==> src/rtl/conv3x3_param_engine.sv <==
// 3x3 convolution engine: raster-scans the image, one tap fetch per cycle, nine taps per pixel.
// Build option: define CONV_RELU_EN to clamp negative results to zero before the result write.
module conv3x3_param_engine #(
  parameter int IMG_W  = 64,
  parameter int IMG_H  = 64,
  parameter int DATA_W = 20,
  parameter int FRAC   = 16,
  parameter int ADDR_W = 12
) (
  input  logic              clk,
  input  logic              reset,
  input  logic              start,
  output logic              busy,
  output logic              finish,
  input  logic              cfg_we,
  input  logic [3:0]        cfg_addr,
  input  logic [DATA_W-1:0] cfg_wdata,
  output logic [ADDR_W-1:0] iaddr,
  input  logic [DATA_W-1:0] idata,
  output logic              cwr,
  output logic [ADDR_W-1:0] caddr_wr,
  output logic [DATA_W-1:0] cdata_wr,
  output logic [1:0]        dbg_state
);

  localparam int PW = 2 * DATA_W;
  localparam int AW = 2 * DATA_W + 4;
  localparam int CW = ADDR_W + 2;

  localparam logic [ADDR_W-1:0]    X_LAST = ADDR_W'(IMG_W - 1);
  localparam logic [ADDR_W-1:0]    Y_LAST = ADDR_W'(IMG_H - 1);
  localparam logic [ADDR_W-1:0]    W_A    = ADDR_W'(IMG_W);
  localparam logic signed [CW-1:0] W_S    = CW'(IMG_W);
  localparam logic signed [CW-1:0] H_S    = CW'(IMG_H);
  localparam logic signed [CW-1:0] ONE_C  = CW'(1);

  localparam logic signed [AW-1:0] HALF = AW'(1) <<< (FRAC - 1);
  localparam logic signed [AW-1:0] MAXV = (AW'(1) <<< (DATA_W - 1)) - AW'(1);
  localparam logic signed [AW-1:0] MINV = -MAXV - AW'(1);
  localparam logic [DATA_W-1:0]    DMAX = {1'b0, {(DATA_W-1){1'b1}}};
  localparam logic [DATA_W-1:0]    DMIN = {1'b1, {(DATA_W-1){1'b0}}};

  typedef enum logic [1:0] {
    S_IDLE  = 2'd0,
    S_RUN   = 2'd1,
    S_DRAIN = 2'd2
  } state_t;

  state_t state_q, state_d;

  logic [1:0]        col_q, col_d, row_q, row_d;
  logic [ADDR_W-1:0] x_q, x_d, y_q, y_d, pix_q, pix_d;

  logic signed [DATA_W-1:0] kern_q [10];
  logic signed [DATA_W-1:0] kern_d [10];

  // Stage 1: describes the tap whose ROM data is on idata this cycle.
  logic              v1_q, v1_d;
  logic              inb1_q, inb1_d;
  logic [3:0]        tap1_q, tap1_d;
  logic [ADDR_W-1:0] pix1_q, pix1_d;
  logic              last1_q, last1_d;

  logic signed [AW-1:0] acc_q, acc_d;

  logic              cwr_q, cwr_d;
  logic              finish_q, finish_d;
  logic [ADDR_W-1:0] caddr_q, caddr_d;
  logic [DATA_W-1:0] cdata_q, cdata_d;

  logic                     last_pix;
  logic signed [CW-1:0]     tx, ty;
  logic                     in_b;
  logic [3:0]               tap_idx;
  logic [ADDR_W-1:0]        lin_addr;
  logic signed [DATA_W-1:0] pix_s, w_sel;
  logic signed [PW-1:0]     prod;
  logic signed [AW-1:0]     acc_init, base, sum, shr;
  logic [DATA_W-1:0]        sat_v, res_v;

  assign last_pix = (x_q == X_LAST) && (y_q == Y_LAST);

  // Tap geometry for the tap issued this cycle.
  always_comb begin
    tx       = $signed({2'b00, x_q}) + $signed({{(CW-2){1'b0}}, col_q}) - ONE_C;
    ty       = $signed({2'b00, y_q}) + $signed({{(CW-2){1'b0}}, row_q}) - ONE_C;
    in_b     = !tx[CW-1] && (tx < W_S) && !ty[CW-1] && (ty < H_S);
    tap_idx  = {2'b00, row_q} * 4'd3 + {2'b00, col_q};
    lin_addr = ty[ADDR_W-1:0] * W_A + tx[ADDR_W-1:0];
  end

  always_comb begin
    state_d = state_q;
    col_d   = col_q;
    row_d   = row_q;
    x_d     = x_q;
    y_d     = y_q;
    pix_d   = pix_q;
    case (state_q)
      S_IDLE: begin
        if (start) begin
          state_d = S_RUN;
          col_d   = '0;
          row_d   = '0;
          x_d     = '0;
          y_d     = '0;
          pix_d   = '0;
        end
      end
      S_RUN: begin
        if (col_q == 2'd2) begin
          col_d = '0;
          if (row_q == 2'd2) begin
            row_d = '0;
            if (last_pix) begin
              state_d = S_DRAIN;
              x_d     = '0;
              y_d     = '0;
              pix_d   = '0;
            end else begin
              pix_d = pix_q + ADDR_W'(1);
              if (x_q == X_LAST) begin
                x_d = '0;
                y_d = y_q + ADDR_W'(1);
              end else begin
                x_d = x_q + ADDR_W'(1);
              end
            end
          end else begin
            row_d = row_q + 2'd1;
          end
        end else begin
          col_d = col_q + 2'd1;
        end
      end
      S_DRAIN: begin
        if (finish_q) state_d = S_IDLE;
      end
      default: state_d = S_IDLE;
    endcase
  end

  // Kernel is writable only while idle, so a frame always sees one kernel.
  always_comb begin
    kern_d = kern_q;
    if (cfg_we && (state_q == S_IDLE) && (cfg_addr <= 4'd9)) begin
      kern_d[cfg_addr] = cfg_wdata;
    end
  end

  always_comb begin
    v1_d    = (state_q == S_RUN);
    inb1_d  = in_b;
    tap1_d  = tap_idx;
    pix1_d  = pix_q;
    last1_d = last_pix;
  end

  always_comb begin
    pix_s    = $signed(idata);
    w_sel    = kern_q[tap1_q];
    prod     = inb1_q ? (PW'(pix_s) * PW'(w_sel)) : '0;
    acc_init = (AW'(kern_q[9]) <<< FRAC) + HALF;
    base     = (tap1_q == 4'd0) ? acc_init : acc_q;
    sum      = base + AW'(prod);
    shr      = sum >>> FRAC;
    if (shr > MAXV)      sat_v = DMAX;
    else if (shr < MINV) sat_v = DMIN;
    else                 sat_v = shr[DATA_W-1:0];
`ifdef CONV_RELU_EN
    res_v = sat_v[DATA_W-1] ? '0 : sat_v;
`else
    res_v = sat_v;
`endif
    acc_d    = v1_q ? sum : acc_q;
    cwr_d    = v1_q && (tap1_q == 4'd8);
    finish_d = v1_q && (tap1_q == 4'd8) && last1_q;
    caddr_d  = cwr_d ? pix1_q : caddr_q;
    cdata_d  = cwr_d ? res_v : cdata_q;
  end

  always_ff @(posedge clk or posedge reset) begin
    if (reset) begin
      state_q  <= S_IDLE;
      col_q    <= '0;
      row_q    <= '0;
      x_q      <= '0;
      y_q      <= '0;
      pix_q    <= '0;
      kern_q   <= '{default: '0};
      v1_q     <= 1'b0;
      inb1_q   <= 1'b0;
      tap1_q   <= '0;
      pix1_q   <= '0;
      last1_q  <= 1'b0;
      acc_q    <= '0;
      cwr_q    <= 1'b0;
      finish_q <= 1'b0;
      caddr_q  <= '0;
      cdata_q  <= '0;
    end else begin
      state_q  <= state_d;
      col_q    <= col_d;
      row_q    <= row_d;
      x_q      <= x_d;
      y_q      <= y_d;
      pix_q    <= pix_d;
      kern_q   <= kern_d;
      v1_q     <= v1_d;
      inb1_q   <= inb1_d;
      tap1_q   <= tap1_d;
      pix1_q   <= pix1_d;
      last1_q  <= last1_d;
      acc_q    <= acc_d;
      cwr_q    <= cwr_d;
      finish_q <= finish_d;
      caddr_q  <= caddr_d;
      cdata_q  <= cdata_d;
    end
  end

  assign busy      = (state_q != S_IDLE);
  assign iaddr     = ((state_q == S_RUN) && in_b) ? lin_addr : '0;
  assign cwr       = cwr_q;
  assign finish    = finish_q;
  assign caddr_wr  = caddr_q;
  assign cdata_wr  = cdata_q;
  assign dbg_state = state_q;

endmodule

==> config.mk <==
export PLATFORM = asap7
export DESIGN_NAME = conv3x3_param_engine
export DESIGN_NICKNAME = d
export VERILOG_FILES = /design/src/rtl/conv3x3_param_engine.sv
export SDC_FILE = /design/constraint.sdc
export NUM_CORES = 2
export LEC_CHECK = 0
export BUFFER_PORTS_ARGS = -buffer_cell BUFx2_ASAP7_75t_R
export CAP_MARGIN = 20
export CORE_MARGIN = 1
export CORE_UTILIZATION = 55
export CORNER = TC
export CTS_BUF_LIST = BUFx2_ASAP7_75t_R
export CTS_CLUSTER_SIZE = 30
export DETAILED_ROUTE_END_ITERATION = 7
export GPL_TIMING_DRIVEN = 0
export HOLD_SLACK_MARGIN = 2.0
export PLACE_DENSITY = 0.71
export SLEW_MARGIN = 20
export SYNTH_ARGS = -nofsm -noshare
export SYNTH_HDL_FRONTEND = slang
export SYNTH_SLANG_ARGS = --single-unit
==> constraint.sdc <==
# times in ps, capacitances in fF
create_clock -name clk -period 1875 [get_ports clk]
set_input_delay 375 -clock clk [delete_from_list [all_inputs] [get_ports clk]]
set_output_delay 375 -clock clk [all_outputs]
set_load 0.5 [all_outputs]
; Yosys cells after proc, flatten, opt, wreduce, memory -nomap -nowiden
; Cells that the tools add are included.
[word_totals]
reg_bits = 339
output_inout_bits = 49
word_cells = 123
[classes]
n_addsub = 13
mul = 2
n_lt_le_gt_ge = 8
eq_ne = 13
muxes = 38
n_bitwise = 2
reduce_logical = 21
[ops]
columns = cell, n
row1 = bitwise mux 200 bit, 1
row2 = two-way mux 12 bit, 13
row3 = two-way mux 20 bit, 5
row4 = binary-select mux 20 bit (select 4 bit), 1
row5 = demux 20 bit (select 4 bit), 1
row6 = case mux 12 bit (2 select lines), 3
row7 = adder 44 x 40 -> 44 bit, 1
row8 = two-way mux 44 bit, 1
row9 = multiplier 20 x 20 -> 40 bit, 1
row10 = two-way mux 40 bit, 1
row11 = adder 36 x 17 -> 37 bit (second input constant), 1
row12 = adder 12 x 1 -> 12 bit (second input constant), 3
row13 = > comparator 28 x 20 -> 1 bit (second input constant), 1
row14 = less-than comparator 14 x 8 -> 1 bit (second input constant), 2
row15 = less-than comparator 28 x 20 -> 1 bit (second input constant), 1
row16 = subtractor 13 x 1 -> 14 bit (second input constant), 2
row17 = adder 12 x 2 -> 13 bit, 2
row18 = equality test 12 x 6 -> 1 bit (second input constant), 2
row19 = two-way mux 2 bit, 9
row20 = adder 12 bit, 1
row21 = greater-or-equal comparator 5 bit (second input constant), 2
row22 = logical AND 1 bit, 10
row23 = NOT 4 -> 5 bit, 2
row24 = AND reduction 5 bit, 2
row25 = 20 further kinds, 29

; Logic depth before layout (Yosys ltp)
[depth]
depth_word = 10
ltp_mapped = 50
mapped_depth_nobuf = 40

; Least setup slack after synthesis
; Ideal clock, no wire load.
[synth_timing]
path_type = reg2reg
start = reg tap1_q[1]
end = reg cdata_q[10] (netlist: cdata_wr[10])
arrival_time_ps = 1625.2
required_ps = 1866.3
setup_slack_ps = 241.1
stages_incl_launch_ff = 49
n_path_buf = 13
period_less_slack_ps = 1633.9
cell_sequence = DFFASRHQNx1 BUFx12f BUFx4f BUFx2 BUFx2 BUFx2 BUFx2 BUFx2 BUFx2 NAND2x1 OA211x2 AO21x1 AO221x1 BUFx2 BUFx2 BUFx2 AND2x2 FAx1 [13 not listed] AND2x2 INVx1 OR2x2 OR3x1 OR4x1 AO21x1 BUFx6f AND4x1 OR5x1 AND4x1 OA211x2 OR4x1 AO21x1 AO32x1 OR5x1 OR5x2 BUFx6f AO32x1
[synth_via]
elab_chain_cells = 10
[synth_lines]
columns = item, line_no
row1 = from (decl), 60  ; logic [3:0] tap1_q, tap1_d;
row2 = from (signal assigned), 211  ; tap1_q <= tap1_d;
row3 = NOT 4 -> 5 bit (not written as such), 161  ; w_sel = kern_q[tap1_q];
row4 = binary-select mux 20 bit (select 4 bit), 161
row5 = two-way mux 20 bit (not written as such) (2 in series), 161
row6 = multiplier 20 x 20 -> 40 bit, 162  ; prod = inb1_q ? (PW'(pix_s) * PW'(w_sel)) : '0;
row7 = two-way mux 40 bit, 162
row8 = adder 44 x 40 -> 44 bit, 165  ; sum = base + AW'(prod);
row9 = less-than comparator 28 x 20 -> 1 bit, 168  ; else if (shr < MINV) sat_v = DMIN;
row10 = two-way mux 20 bit, 168
row11 = two-way mux 20 bit, 167  ; if (shr > MAXV) sat_v = DMAX;
row12 = to (signal assigned), 218  ; cdata_q <= cdata_d;
row13 = to (decl), 69  ; logic [DATA_W-1:0] cdata_q, cdata_d;
; Parallel ways exist; a longest one is shown, timed or not. The select of a mux whose other input is x is not followed.
; A chain may end at the register's enable or synchronous reset.

; Final worst setup path
[layout_timing]
start = reg tap1_q[1]
end = reg cdata_q[1] (netlist: cdata_wr[1])
; Same word-level chain as after synthesis.

==> summary.md <==
| Metric | Value |
|---|---|
| HPWL after detailed placement | `11.0 mm` |
| Final setup margin | `54.1 ps` |
| Compound-Gate Fraction of Synth Area | `17.8%` |
| # IOs | `97` |
| Final setup viols | `0` |
| N_diodes | `0` |
| Final wirelength | `13.5 mm` |
| Yosys reg bits | `339` |
| Total gr overflow | `0` |
| Final hold vios | `0` |
| Core Area | `1020 um^2` |
| Slowest library cell on the worst path | `FAx1` |
| Via count | `41.7k` |
| DRT antenna net count | `0` |
| Cell Area, Placed | `602 um^2` |
| Simple-gate share of the synthesized area | `25.1%` |
| CTS Buffer Depth | `3` |
| CP max FO | `28` |
| CTS Root Cell | `BUFx2` |
| Routability cong. | `0.647` |
| Ys Warns | `1` |
| Fraction of layout cells with a size suffix above 1 | `36.6%` |
| Initial DRT Pass Iterations | `6` |
| # H-tree levels | `2` |
| Worst-Skew Late Latency | `124 ps` |
| Vias in the first global route | `38.6k` |
| Row count | `118` |
| Clock tree from TritonCTS | `done` |
| Pin count of the biggest net entering global routing | `50` |
| CP bufs+invs | `18` |
| Delay-heaviest family, CP | `buffers and inverters` |
| Setup Skew | `19.7 ps` |
| Post-synthesis adder-cell area fraction | `15.8%` |
| PortBufs | `75` |
| Syn avg cell area | `0.120 um^2` |
| CTS resizes | `0` |
| Slew Limit Headroom | `42.4%` |
| Unrepaired setup endpoints after global routing | `false` |
| Pre-CTS setup slack | `-4.40 ps` |
| XOR/XNOR Fraction of Synth Area | `8.45%` |
| Nets | `5647` |
| Ys async rst share | `100%` |
| Largest family of logic cells by synthesized area | `simple AND/OR/NAND/NOR gates` |
| Area of the mapped netlist | `570 um^2` |
| Nature of the critical path startpoint | `register` |
| Worst-path clk slew | `27 ps` |
| Height of the die | `34.2 um` |
| Fmax | `549 MHz` |
| First-pass GRT wire length | `20.7 mm` |
| DRC Markers | `0` |
| Status | `finished clean` |
| Seq/Total Area, Yosys | `22.5%` |
| Initial core utilization | `55.7%` |
| Area Overhead vs Synth | `6.85%` |
| Crit path required time | `1987 ps` |
| Design Area, Final | `609 um^2` |
| Wire per inst | `2.43 um` |
| Setup bufs post-CTS | `0` |
| Slew Limit Fails | `0` |
| Main synth FF type | `DFFASRHQNx1` |
| Crit end category | `register` |
| Post-synth cell types | `54` |
| Worst-margin pin slew | `184 ps` |
| CP Data Arrival Time | `1933 ps` |
| Crit-path max cell delay | `84 ps` |
| Area share of the largest cell type after synthesis | `22.5%` |
| Die area | `1170 um^2` |
| Synth area leaders | `DFFASRHQNx1 (23%), FAx1 (14%), NAND2x1 (7.5%), AND2x2 (7.4%), INVx1 (6.7%)` |
| Die width | `34.2 um` |
| Hold/Removal Path Class | `reg -> reg` |
| First DRT Iteration DRCs | `967` |
| Fin crit share | `97.1%` |
| Worst setup path class | `reg -> reg` |
| Fin crit period | `1821 ps` |
| Post-Synthesis Cells | `4731` |
| Yosys top cell by area | `DFFASRHQNx1` |
| Total GRT Usage | `13.9%` |
| Clock sinks | `339` |
| Setup_tns | `0 ps` |
| Max-Cap Viols | `0` |
| Num CTS Buffers | `60` |
| Vias per std cell | `7.52` |
==> layout make-up <==
| type | instances | area [um^2] |
|---|---|---|
| Clock inverter | 23 | 1.50 |
| Tap cell | 296 | 8.63 |
| Buffer | 266 | 20.1 |
| Inverter | 875 | 38.4 |
| Clock buffer | 82 | 5.98 |
| Fill cell | 5871 | 415 |
| Sequential cell | 339 | 129 |
| Timing Repair Buffer | 82 | 8.41 |
| Tie cell | 339 | 14.8 |
| Multi-Input combinational cell | 3246 | 383 |
==> flip-flops by register name (all words and copies together), names as in the netlist <==
signal     cells
pix1_q        12
row_q          2
caddr_wr      12
acc_q         44
y_q           12
cdata_wr      20
finish         1
tap1_q         4
v1_q           1
pix1_d        12
x_q           12
kern_q       200
inb1_q         1
last1_q        1
dbg_state      2
col_q          2
cwr            1
==> routing by layer <==
metal | global-route usage (%) | wire length (um) | vias up
M1 | - | - | 14800
M2 | 32.3 | 4480 | 24000
M3 | 30.3 | 7050 | 2719
M4 | 3.26 | 1680 | 236
M5 | 1.89 | 264 | 4
M6 | 0 | 3 | 0
M7 | 0 | 0 | -
==> path summary, 6_finish.rpt <==
check	start	to	slack (ps)	depth (start not counted)
setup reg to reg	tap1_q[1]	cdata_wr[1]	54	46
min in group asynchronous	reset	caddr_wr[8]	266	2
setup / recovery	tap1_q[1]	cdata_wr[1]	54	46
hold reg to reg	last1_q	finish	49	1
hold / removal	last1_q	finish	49	1
max in group asynchronous	reset	acc_q[35]	1441	4
==> cells by family after synthesis <==
family,after synthesis
flip-flops,339
XOR/XNOR,300
AND/OR/NAND/NOR,1588
other,1
buffers and inverters,1145
adder cells (fa/ha/maj),470
AO/OA/AOI/OAI,888
==> repair_timing <==
| item | 4_1_cts | 5_1_grt |
|---|---|---|
| hold buffers | 0 | 0 |
| pin swaps | 2 | 2 |
| endpoints found under the hold margin | 0 | 0 |
| setup endpoints to repair | 10 | 19 |
==> cell usage in the layout, fill, tap and decap left out, types with 39 or more instances in the layout <==
master	Yosys	layout
MAJx2	80	80
NAND2x1	490	490
XOR2x2	90	90
OR2x2	116	116
TIEHIx1	1	339
OR4x1	39	39
AND2x2	482	482
INVx1	872	871
AOI21x1	71	71
AND3x1	130	130
AND4x1	48	48
OA211x2	83	83
FAx1	390	390
OAI21x1	82	82
XNOR2x2	208	208
BUFx2	258	411
OR3x1	116	116
OA21x2	336	336
NOR2x1	106	106
AO21x1	164	164
DFFASRHQNx1	339	339
==> cells in the mapped netlist (39+ instances only) <==
master	count
OA211x2	83
NOR2x1	106
DFFASRHQNx1	339
MAJx2	80
OR4x1	39
AO21x1	164
BUFx2	258
XOR2x2	90
XNOR2x2	208
INVx1	872
AND2x2	482
AND3x1	130
OAI21x1	82
AOI21x1	71
OR2x2	116
AND4x1	48
OR3x1	116
OA21x2	336
NAND2x1	490
FAx1	390
==> stage by stage <==
stage	hold WS, ps	utilization, %	instances
4_1_cts	48.7	59.5	5551
2_1_floorplan	52.7	-	5069
3_3_place_gp	55.1	58.5	5440
3_5_place_dp	53.9	58.8	5447
6_report	48.9	59.5	5548
5_1_grt	49.1	59.5	5548
Power is left out: the tool's default activity adds up to more than one toggle a clock period on the data nets, which glitch-free logic cannot reach.
